===== src/rtl/vga_pkg.sv =====
`default_nettype none
// +--------------------------------------------------------------------------+
// | vga_pkg : 640x480@60 default timing, coordinate width, and helpers.      |
// | Rev 1.0                                                                  |
// +--------------------------------------------------------------------------+
package vga_pkg;

  localparam int COORD_W       = 11;
  localparam int MAX_TOTAL     = 2048;
  localparam int MAX_FETCH_LAT = 7;

  localparam int VGA640_H_VISIBLE = 640;
  localparam int VGA640_H_FP      = 16;
  localparam int VGA640_H_SYNC    = 96;
  localparam int VGA640_H_BP      = 48;
  localparam int VGA640_V_VISIBLE = 480;
  localparam int VGA640_V_FP      = 10;
  localparam int VGA640_V_SYNC    = 2;
  localparam int VGA640_V_BP      = 33;

  function automatic int h_total(input int visible, input int fp, input int sync, input int bp);
    return visible + fp + sync + bp;
  endfunction

  function automatic int v_total(input int visible, input int fp, input int sync, input int bp);
    return visible + fp + sync + bp;
  endfunction

  // {R,G,B} on/off for bar index 0..7: white, yellow, cyan, green, magenta, red, blue, black
  function automatic logic [2:0] bar_rgb(input logic [2:0] bar);
    case (bar)
      3'd0:    return 3'b111;
      3'd1:    return 3'b110;
      3'd2:    return 3'b011;
      3'd3:    return 3'b010;
      3'd4:    return 3'b101;
      3'd5:    return 3'b100;
      3'd6:    return 3'b001;
      default: return 3'b000;
    endcase
  endfunction

endpackage
`default_nettype wire


===== src/rtl/vga_delay_line.sv =====
`default_nettype none
// +--------------------------------------------------------------------------+
// | vga_delay_line : DEPTH-stage shift register with a per-bit reset value.  |
// | Rev 1.0                                                                  |
// +--------------------------------------------------------------------------+
module vga_delay_line #(
  parameter int               WIDTH     = 1,
  parameter int               DEPTH     = 1,
  parameter logic [WIDTH-1:0] RESET_VAL = '0
) (
  input  logic             clk,
  input  logic             rst,
  input  logic [WIDTH-1:0] din,
  output logic [WIDTH-1:0] dout
);

  logic [DEPTH-1:0][WIDTH-1:0] stage;

  always_ff @(posedge clk) begin
    if (rst) begin
      stage <= {DEPTH{RESET_VAL}};
    end else begin
      stage[0] <= din;
      for (int i = 1; i < DEPTH; i++) begin
        stage[i] <= stage[i-1];
      end
    end
  end

  assign dout = stage[DEPTH-1];

endmodule
`default_nettype wire


===== src/rtl/vga_timing_pipeline.sv =====
`default_nettype none
// +--------------------------------------------------------------------------+
// | vga_timing_pipeline : parametrised VGA counters, sync generation and a   |
// | colour output stage aligned to a FETCH_LAT-cycle pixel source.           |
// | Optional build macro: VGA_TEST_PATTERN_EN (8-bar colour test pattern).   |
// | Rev 1.0                                                                  |
// +--------------------------------------------------------------------------+
module vga_timing_pipeline
  import vga_pkg::*;
#(
  parameter int H_VISIBLE = VGA640_H_VISIBLE,
  parameter int H_FP      = VGA640_H_FP,
  parameter int H_SYNC    = VGA640_H_SYNC,
  parameter int H_BP      = VGA640_H_BP,
  parameter int V_VISIBLE = VGA640_V_VISIBLE,
  parameter int V_FP      = VGA640_V_FP,
  parameter int V_SYNC    = VGA640_V_SYNC,
  parameter int V_BP      = VGA640_V_BP,
  parameter bit HS_POL    = 1'b0,
  parameter bit VS_POL    = 1'b0,
  parameter int COLOR_W   = 8,
  parameter int FETCH_LAT = 1
) (
  input  logic                 vga_clk,
  input  logic                 reset,
`ifdef VGA_TEST_PATTERN_EN
  input  logic                 test_en,
`endif
  input  logic [3*COLOR_W-1:0] pixel,
  output logic [COORD_W-1:0]   next_pixel_h,
  output logic [COORD_W-1:0]   next_pixel_v,
  output logic                 next_valid,
  output logic                 frame_start,
  output logic                 blank_n,
  output logic                 HS,
  output logic                 VS,
  output logic [COLOR_W-1:0]   red,
  output logic [COLOR_W-1:0]   green,
  output logic [COLOR_W-1:0]   blue
);

  localparam int H_TOTAL = h_total(H_VISIBLE, H_FP, H_SYNC, H_BP);
  localparam int V_TOTAL = v_total(V_VISIBLE, V_FP, V_SYNC, V_BP);

  generate
    if (H_TOTAL > MAX_TOTAL || V_TOTAL > MAX_TOTAL || FETCH_LAT < 0 || FETCH_LAT > MAX_FETCH_LAT) begin : g_bad_params
      $error("vga_timing_pipeline: line/frame totals must be <= 2048 and FETCH_LAT within 0..7");
    end
  endgenerate

  // One extra bit so boundaries equal to 2048 still compare correctly
  localparam int                 XW       = COORD_W + 1;
  localparam logic [COORD_W-1:0] H_LAST   = COORD_W'(H_TOTAL - 1);
  localparam logic [COORD_W-1:0] V_LAST   = COORD_W'(V_TOTAL - 1);
  localparam logic [XW-1:0]      H_VIS_X  = XW'(H_VISIBLE);
  localparam logic [XW-1:0]      V_VIS_X  = XW'(V_VISIBLE);
  localparam logic [XW-1:0]      HS_START = XW'(H_VISIBLE + H_FP);
  localparam logic [XW-1:0]      HS_END   = XW'(H_VISIBLE + H_FP + H_SYNC);
  localparam logic [XW-1:0]      VS_START = XW'(V_VISIBLE + V_FP);
  localparam logic [XW-1:0]      VS_END   = XW'(V_VISIBLE + V_FP + V_SYNC);

  logic [COORD_W-1:0] h_cnt;
  logic [COORD_W-1:0] v_cnt;
  logic [XW-1:0]      h_ext;
  logic [XW-1:0]      v_ext;
  logic               visible;
  logic               hs_level;
  logic               vs_level;

  always_ff @(posedge vga_clk) begin
    if (reset) begin
      h_cnt <= '0;
      v_cnt <= '0;
    end else if (h_cnt == H_LAST) begin
      h_cnt <= '0;
      v_cnt <= (v_cnt == V_LAST) ? '0 : v_cnt + 1'b1;
    end else begin
      h_cnt <= h_cnt + 1'b1;
    end
  end

  assign h_ext    = {1'b0, h_cnt};
  assign v_ext    = {1'b0, v_cnt};
  assign visible  = (h_ext < H_VIS_X) && (v_ext < V_VIS_X);
  assign hs_level = (h_ext >= HS_START && h_ext < HS_END) ? HS_POL : ~HS_POL;
  assign vs_level = (v_ext >= VS_START && v_ext < VS_END) ? VS_POL : ~VS_POL;

  assign next_pixel_h = h_cnt;
  assign next_pixel_v = v_cnt;
  assign next_valid   = visible;
  // Gated by reset so the pulse marks the first real cycle, not the held reset state
  assign frame_start  = ~reset && (h_cnt == '0) && (v_cnt == '0);

`ifdef VGA_TEST_PATTERN_EN
  localparam int              DL_W     = 3 + COORD_W;
  localparam logic [DL_W-1:0] DL_RESET = {{COORD_W{1'b0}}, ~VS_POL, ~HS_POL, 1'b0};
`else
  localparam int              DL_W     = 3;
  localparam logic [DL_W-1:0] DL_RESET = {~VS_POL, ~HS_POL, 1'b0};
`endif

  logic [DL_W-1:0] dl_in;
  logic [DL_W-1:0] dl_out;

`ifdef VGA_TEST_PATTERN_EN
  assign dl_in = {h_cnt, vs_level, hs_level, visible};
`else
  assign dl_in = {vs_level, hs_level, visible};
`endif

  // First FETCH_LAT stages live in the delay line; the last stage is the output register below
  generate
    if (FETCH_LAT == 0) begin : g_no_delay
      assign dl_out = dl_in;
    end else begin : g_delay
      vga_delay_line #(
        .WIDTH     (DL_W),
        .DEPTH     (FETCH_LAT),
        .RESET_VAL (DL_RESET)
      ) u_delay (
        .clk  (vga_clk),
        .rst  (reset),
        .din  (dl_in),
        .dout (dl_out)
      );
    end
  endgenerate

  logic [3*COLOR_W-1:0] color_next;
  logic [3*COLOR_W-1:0] color_q;

`ifdef VGA_TEST_PATTERN_EN
  localparam int BAR_W = (H_VISIBLE / 8 > 0) ? H_VISIBLE / 8 : 1;

  logic [COORD_W-1:0] fetch_h;
  logic [COORD_W-1:0] bar_raw;
  logic [2:0]         bar_idx;
  logic [2:0]         bar_on;

  assign fetch_h = dl_out[DL_W-1:3];
  assign bar_raw = fetch_h / COORD_W'(BAR_W);
  assign bar_idx = (bar_raw > COORD_W'(7)) ? 3'd7 : bar_raw[2:0];
  assign bar_on  = bar_rgb(bar_idx);
`endif

  always_comb begin
    color_next = '0;
    if (dl_out[0]) begin
`ifdef VGA_TEST_PATTERN_EN
      if (test_en) begin
        color_next = {{COLOR_W{bar_on[2]}}, {COLOR_W{bar_on[1]}}, {COLOR_W{bar_on[0]}}};
      end else begin
        color_next = pixel;
      end
`else
      color_next = pixel;
`endif
    end
  end

  always_ff @(posedge vga_clk) begin
    if (reset) begin
      color_q <= '0;
      blank_n <= 1'b0;
      HS      <= ~HS_POL;
      VS      <= ~VS_POL;
    end else begin
      color_q <= color_next;
      blank_n <= dl_out[0];
      HS      <= dl_out[1];
      VS      <= dl_out[2];
    end
  end

  assign red   = color_q[3*COLOR_W-1:2*COLOR_W];
  assign green = color_q[2*COLOR_W-1:COLOR_W];
  assign blue  = color_q[COLOR_W-1:0];

endmodule
`default_nettype wire


===== config.mk =====
export PLATFORM = ihp-sg13g2
export DESIGN_NAME = vga_timing_pipeline
export DESIGN_NICKNAME = d
export VERILOG_FILES = /design/src/rtl/vga_pkg.sv /design/src/rtl/vga_delay_line.sv /design/src/rtl/vga_timing_pipeline.sv
export SDC_FILE = /design/constraint.sdc
export NUM_CORES = 1
export LEC_CHECK = 0
export ABC_CLOCK_PERIOD_IN_PS = 3400
export BUFFER_PORTS_ARGS = -buffer_cell sg13g2_buf_2
export CORE_MARGIN = 35
export CORE_UTILIZATION = 50
export CTS_BUF_LIST = sg13g2_buf_8 sg13g2_buf_16
export DETAILED_ROUTE_END_ITERATION = 7
export PLACE_DENSITY = 0.8
export RECOVER_POWER = 50
export SYNTH_ARGS = -nofsm -noshare
export SYNTH_HDL_FRONTEND = slang
export SYNTH_HIERARCHICAL = 1
export SYNTH_SLANG_ARGS = --single-unit

===== constraint.sdc =====
create_clock -name vga_clk -period 3.4 [get_ports vga_clk]
set_input_delay 0.85 -clock vga_clk [delete_from_list [all_inputs] [get_ports vga_clk]]
set_output_delay 0.85 -clock vga_clk [all_outputs]
set_load 0.05 [all_outputs]

; Word-level counts from Yosys, hierarchy flattened
; Cells that the tools add are included.
[op_classes]
addsub = 2
n_lt_le_gt_ge = 6
eq_ne = 2
mux = 3
bitwise_logic = 2
reduce_logical = 9
[ops]
columns = operator, count
row1 = 11-bit by 1-bit adder with 11-bit output (second input constant), 2
row2 = 11-bit by 10-bit equality test with 1-bit output (second input constant), 2
row3 = 11-bit zero test, 2
row4 = 11-bit by 10-bit less-than comparator with 1-bit output (second input constant), 2
row5 = 11-bit by 9-bit less-than comparator with 1-bit output (second input constant), 2
row6 = 11-bit by 10-bit >= comparator with 1-bit output (second input constant), 1
row7 = 11-bit by 9-bit >= comparator with 1-bit output (second input constant), 1
row8 = 11-bit two-way mux, 1
row9 = 1-bit logical AND, 5
row10 = 2-bit OR reduction, 2
row11 = 1-bit two-way mux, 2
row12 = 1-bit inverter, 2
[word_totals]
reg_bits = 52
inputBits = 26
output_inout_bits = 51
wordCells = 31

; Logic depth before layout (Yosys ltp)
; Gate-level depths: netlist (run 1).
[depth]
depth_word = 3
depth_mapped = 5
ltp_nobuf = 4

; Cells and area by module
; Netlist (run 1), hierarchy kept.
[modules_own_cells]
columns = module, instances, cells_per_inst, area_each_um2, seq_area_each_um2
row1 = vga_timing_pipeline, 1, 200, 3891.9, 2400.5
row2 = vga_delay_line, 1, 7, 181.4, 147.0

; Least setup slack after synthesis (run 1)
; OpenSTA, ideal clock, no wires.
[synth_path]
path_kind = in2out
startpoint = input port reset
endpoint = output port frame_start
t_arrival_ns = 1.672
t_required_ns = 2.550
setup_slack_ns = 0.878
stages = 4
n_path_buf = 1
cell_sequence = buf_1 nor4_1 nand2_1 nor3_1
[synth_between]
elab_chain_cells = 3
[synth_rtl]
columns = item, line_no
row1 = start: declaration, vga_timing_pipeline.sv:25  ; input logic reset,
row2 = 1-bit inverter, vga_timing_pipeline.sv:92  ; assign frame_start = ~reset && (h_cnt == '0) && (v_cnt == '0);
row3 = 1-bit logical AND (2 in series), vga_timing_pipeline.sv:92
row4 = end: declaration, vga_timing_pipeline.sv:33  ; output logic frame_start,
; No other way between the ends.

; Final worst setup path (run 1)
; Ends and elaborated chain as after synthesis.

==> metrics.txt, run 1 <==
Tapcells 0; Syn. warnings 4; max-fanout violation count 0; drc violations 0; hold wc startpoint g_delay.u_delay/dout[2]; drt pass-1 iters 4; cts bufs inserted 9; Clk Latency, worst-skew pair 0.17 ns; Sink Count 52; Cell variety after synth 27; Starting DRT DRC Count 106; largest net degree at the start of global routing 9; Die ar. 25700 um2; global-route wire length before repair 13.4 mm; Yosys reg bits 52; worst slack, placed 1.12 ns; Max Clk Rate 437 MHz; CP required 2.55 ns; I/O pins 77; post-cts repair resize count 0; CP Capture Point frame_start; worst reg2reg setup slack 1.86 ns; Mapped Area 4070 um2; number of fill cells 388; die height 160 um; syn avg cell area 19.7 um2; Clock transition at path regs 0.03 ns; Routed Antenna Nets 0; top-count cell post-synth dfrbpq_1; CP Class in2out; Slew @ Worst Pin 0.711 ns; Starting Density 52.2%; Pwr Total 1.25 mW; Die X 160 um; initial antenna violation count 0; leading area contributor after synthesis dfrbpq_1; core area 7800 um2; crit path from reset; run status finished, final reports clean; clock root buffer master buf_8; HP Class reg2reg; maximum VDD drop 1.35 mV; Seq/Total Area, Yosys 62.5%; Max-Cap Viols 0; relative slew slack 71.7%; Synth top cells by count dfrbpq_1, and2_1, nor2_1; PD cells 235 nW/um2; Via Count 1765; Clock Skews 0.00229 ns; synthesis-to-finish area growth 31.1%; Critical R2R Capture next_pixel_v[9]; Rows 23; CP arrival 1.44 ns; period utilization 67.2%; max-slew violation count 0; final hold vios 0; final setup margin 1.11 ns; post-detail-place hpwl 7.36 mm; vias in the first global route 1774; Worst setup EP type output port; total setup buffers inserted after CTS 0; # diodes 0; Synth Instances 207; critical path launch point type input pin; Max Fanout on Critical Path 4; Register-to-Register Path Depth 4; CTS tree built; Primary FF master, synth dfrbpq_1; CTS HTree Levels 3; setup violators final 0; nets 378; Synth area leaders dfrbpq_1, and2_1, nand4_1; RSZ-0062 raised after global routing no; Fin Setup TNS 0 ns; Congestion Overflow GR 0; worst r2r src next_pixel_h[0]; wirelength, routed 9.02 mm; leakage 178 nW; share of post-route cells with drive strength above 1 16.4%; gr usage total 4.78%; minimum clock period 2.29 ns; CTS max path bufs 2; # hold bufs at CTS 0; routed len/inst 25.5 um; port bufs 76; Via-to-Cell Ratio 4.99; share of the synthesized area in the top cell type 62.5%; Placer Congestion 0.568
power breakdown:
part / total (mW) / internal, mW / switching [mW]
clock network: 0.343 / 0.198 / 0.144
registers: 0.842 / 0.837 / 0.00475
logic: 0.0701 / 0.0207 / 0.0494
total: 1.25 / 1.06 / 0.198
worst max-delay path: stages:
cell and delay [ns]:
buf_1 0.09, nor4_1 0.13, nand2_1 0.08, nor3_1 0.11, buf_2 0.17
cell usage in the layout (no fill, tap or decap):
master / instances
nand3_1: 9
nand4_1: 15
or3_1: 3
dfrbpq_1: 52
nor3_1: 5
nand3b_1: 3
mux2_1: 4
or2_1: 5
and3_1: 2
nor2_1: 18
xor2_1: 4
and4_1: 2
nor3_2: 3
buf_1: 43
or4_1: 1
nand2_1: 7
nor2b_1: 7
buf_2: 46
buf_8: 9
o21ai_1: 8
a21oi_1: 7
tiehi: 52
nor4_1: 6
and2_1: 27
inv_1: 12
xnor2_1: 4
how the worst min path moves through the flow:
stage          end  depth (start not counted)
2_1_floorplan   HS                          1
6_report        VS                          1
5_1_grt         VS                          1
3_5_place_dp    VS                          1
4_1_cts         VS                          1
3_3_place_gp    HS                          1
metrics by stage:
stage                     hold WS, ns  instance area (um2)  instances  utilization [%]
after floorplan                 0.266                 4440        257                -
after global placement          0.268                 5180        341             66.3
after detailed placement        0.278                 5180        341             66.3
after CTS                       0.290                 5410        354             69.3
after global routing            0.298                 5340        354             68.4
final                           0.288                 5340        354             68.4
routing by layer:
metal / up-vias / wire, um / global-route usage (%)
Metal5: - / 0 / 0
Metal4: 0 / 69 / 0
Metal3: 14 / 4280 / 7.90
Metal2: 754 / 4680 / 11.6
Metal1: 997 / - / -
area by class of cell:
class / count / area (um2) / share of cell area [%]
sequential: 52 / 2550 / 47.7
multi-input combinational: 140 / 1410 / 26.4
inverter: 8 / 43.5 / 0.815
clock buffer: 9 / 212 / 3.97
timing repair buffer: 89 / 729 / 13.7
clock inverter: 4 / 21.8 / 0.408
tie: 52 / 377 / 7.07
cells by family (layout without fill, tap and decap cells):
logic type / Yosys count / after routing / synth area share (%)
AOI/OAI and AO/OA: 15 / 15 / 3.34
xor gates and xnor gates: 8 / 8 / 2.85
buffers and inverters: 13 / 110 / 2.14
DFF: 52 / 52 / 62.5
muxes: 4 / 4 / 1.78
other: 2 / 52 / 0.356
and+or+nand+nor: 113 / 113 / 27.0
registers in the layout (all words and copies together), names as in the netlist:
register / cells
HS: 1
VS: 1
blank_n: 1
color_q: 24
g_delay.u_delay/dout: 3
next_pixel_h: 11
next_pixel_v: 11
No activity file was read; power rests on OpenSTA's default activity.
==> run 2, diff against run 1 <==
ABC_CLOCK_PERIOD_IN_PS = 2100   (was 3400)
CORE_UTILIZATION = 46   (was 50)
PLACE_DENSITY = 0.77   (was 0.8)
clock period = 2.1 ns   (was 3.4 ns; I/O delays follow)
==> run 2 against run 1 <==
Final cell count unchanged. Non-clock buffer count is the same. Sequential share of layout area shrank 0.11 points. Count of clock-buffer cells in the layout stayed put. Total power rose by 62%. Die area rose by 4.8%. Sequential cell count stayed put. Global-route usage fell by 0.30 points. Critical path depth decreased by 1. Clock power grew 62%. Critical endpoint unchanged. Largest power group unchanged.
==> metrics.txt, run 2 (same netlist as run 1, synthesis figures left out) <==
# diodes 0 (unchanged); run status finished, final reports clean; setup violators final 0 (unchanged); hold slack 0.282 ns (-0.00633 ns); CP required 1.57 ns (-0.98 ns); Critical R2R Capture next_pixel_h[8]; Clock transition at path regs 0.03 ns (about the same); CTS HTree Levels 3 (unchanged); Starting Density 48.0% (-4.2 points); Slew @ Worst Pin 0.391 ns (-0.320 ns); synthesis-to-finish area growth 31.4%; period utilization 79.5%; number of fill cells 460 (+19%); core area 8490 um2 (+8.8%); HP Class reg2reg; maximum VDD drop 2.15 mV (+59%); drc violations 0 (unchanged); post-route cell area 5350 um2 (+0.24%); Clk Latency, worst-skew pair 0.17 ns (about the same); Clock Skews 0.00249 ns (+0.000201 ns); worst slack, placed 0.497 ns (-0.618 ns); Die ar. 26900 um2 (+4.8%); Congestion Overflow GR 0 (unchanged); CTS max path bufs 2 (unchanged); minimum clock period 1.67 ns; Worst setup EP type output port; routed len/inst 25.2 um (-1.3%); CP Class reg2out; gr usage total 4.48% (-0.30 points); Starting DRT DRC Count 100 (-5.7%); Metal4 Wirelength 86 um (+25%); initial antenna violation count 0 (unchanged); Sink Count 52 (unchanged); Max stage delay cell, worst path nor4_1; post-detail-place hpwl 7.47 mm (+1.5%); final hold vios 0 (unchanged); worst reg2reg setup slack 0.66 ns (-1.20 ns); port bufs 76 (unchanged); vias in the first global route 1808 (+1.9%); drt pass-1 iters 4 (unchanged); Die X 164 um (+2.4%); Rows 24 (+4.3%); post-cts repair resize count 0 (unchanged); critical path launch point type register; nets 378 (unchanged); worst r2r src next_pixel_h[0]; global-route wire length before repair 12.8 mm (-4.5%); Placer Congestion 0.561 (-1.3%); Via-to-Cell Ratio 5.03 (+0.85%); Register-to-Register Path Depth 6 (+2); hold wc startpoint g_delay.u_delay/dout[2]; crit path from next_pixel_v[6]; Top reg by flops color_q; I/O pins 77 (unchanged); Max Fanout on Critical Path 7 (+3); max-fanout violation count 0 (unchanged); Via Count 1780 (+0.85%); Max-Cap Viols 0 (unchanged); CP arrival 1.14 ns (-0.30 ns); largest net degree at the start of global routing 9 (unchanged); max reg flops 24 (unchanged); Routed Antenna Nets 0 (unchanged); # hold bufs at CTS 0 (unchanged); Fin Setup TNS 0 ns (unchanged); clock root buffer master buf_8; final setup margin 0.431 ns (-0.683 ns); total setup buffers inserted after CTS 0 (unchanged); Pwr Total 2.03 mW (+62%); leakage 216 nW (+22%); CP Capture Point frame_start; wl on Metal2 4.13 mm (-12%); RSZ-0062 raised after global routing no; share of post-route cells with drive strength above 1 16.7% (+0.28 points); Max Clk Rate 599 MHz; die height 164 um (+2.4%); wirelength, routed 8.90 mm (-1.3%); Tapcells 0 (unchanged); max-slew violation count 0 (unchanged); PD cells 379 nW/um2 (+62%); CTS tree built; most frequent cells in the layout dfrbpq_1, tiehi, buf_2; hold depth 1 (unchanged); cts bufs inserted 9 (unchanged); CP peak stage delay 0.28 ns (+0.11 ns); Post-Place Cell Area 5180 um2 (unchanged); routed wl Metal3 4.68 mm (+9.4%); relative slew slack 84.4% (+13 points); crit-path cells nor4_1 > nand4_1 > nor3_1 > buf_2
run 2: layout make-up:
cell class	instances	area, um2	area share (%)
timing repair buffer	89	728	13.6
inverter	8	43.5	0.813
multi-input combinational	140	1420	26.6
sequential	52	2550	47.6
clock buffer	9	212	3.96
clock inverter	4	21.8	0.407
tie	52	377	7.05
run 2: how the worst min path moves through the flow:
stage                     endpoint  slack [ns]
after floorplan                 HS        0.27
after global placement          HS        0.27
after detailed placement        VS        0.27
after CTS                       VS        0.28
after global routing            HS        0.29
final                           VS        0.28
run 2: report_power, final:
group	internal [mW]	switching, mW
Combinational	0.0336	0.0797
Clock	0.321	0.234
Sequential	1.36	0.00774
Total	1.71	0.321
run 2: metal layers:
metal   up-vias  global-route usage (%)  part of all wire, %
Metal5        -                       0                0.056
Metal4        2                       0                 0.97
Metal3       32                    8.18                   53
Metal2      752                    9.91                   46
Metal1      994                       -                    -
run 2: stage by stage:
stage	cells	util, %
2_1_floorplan	257	-
3_3_place_gp	341	61.0
3_5_place_dp	341	61.0
4_1_cts	354	63.7
5_1_grt	354	63.1
6_report	354	63.1
run 2: critical path, delay by kind of cell, from the launching register on:
kind	cells	cell delay [ns]
flip-flops	1	0.22
buffers and inverters	1	0.18
AND/OR/NAND/NOR	3	0.56
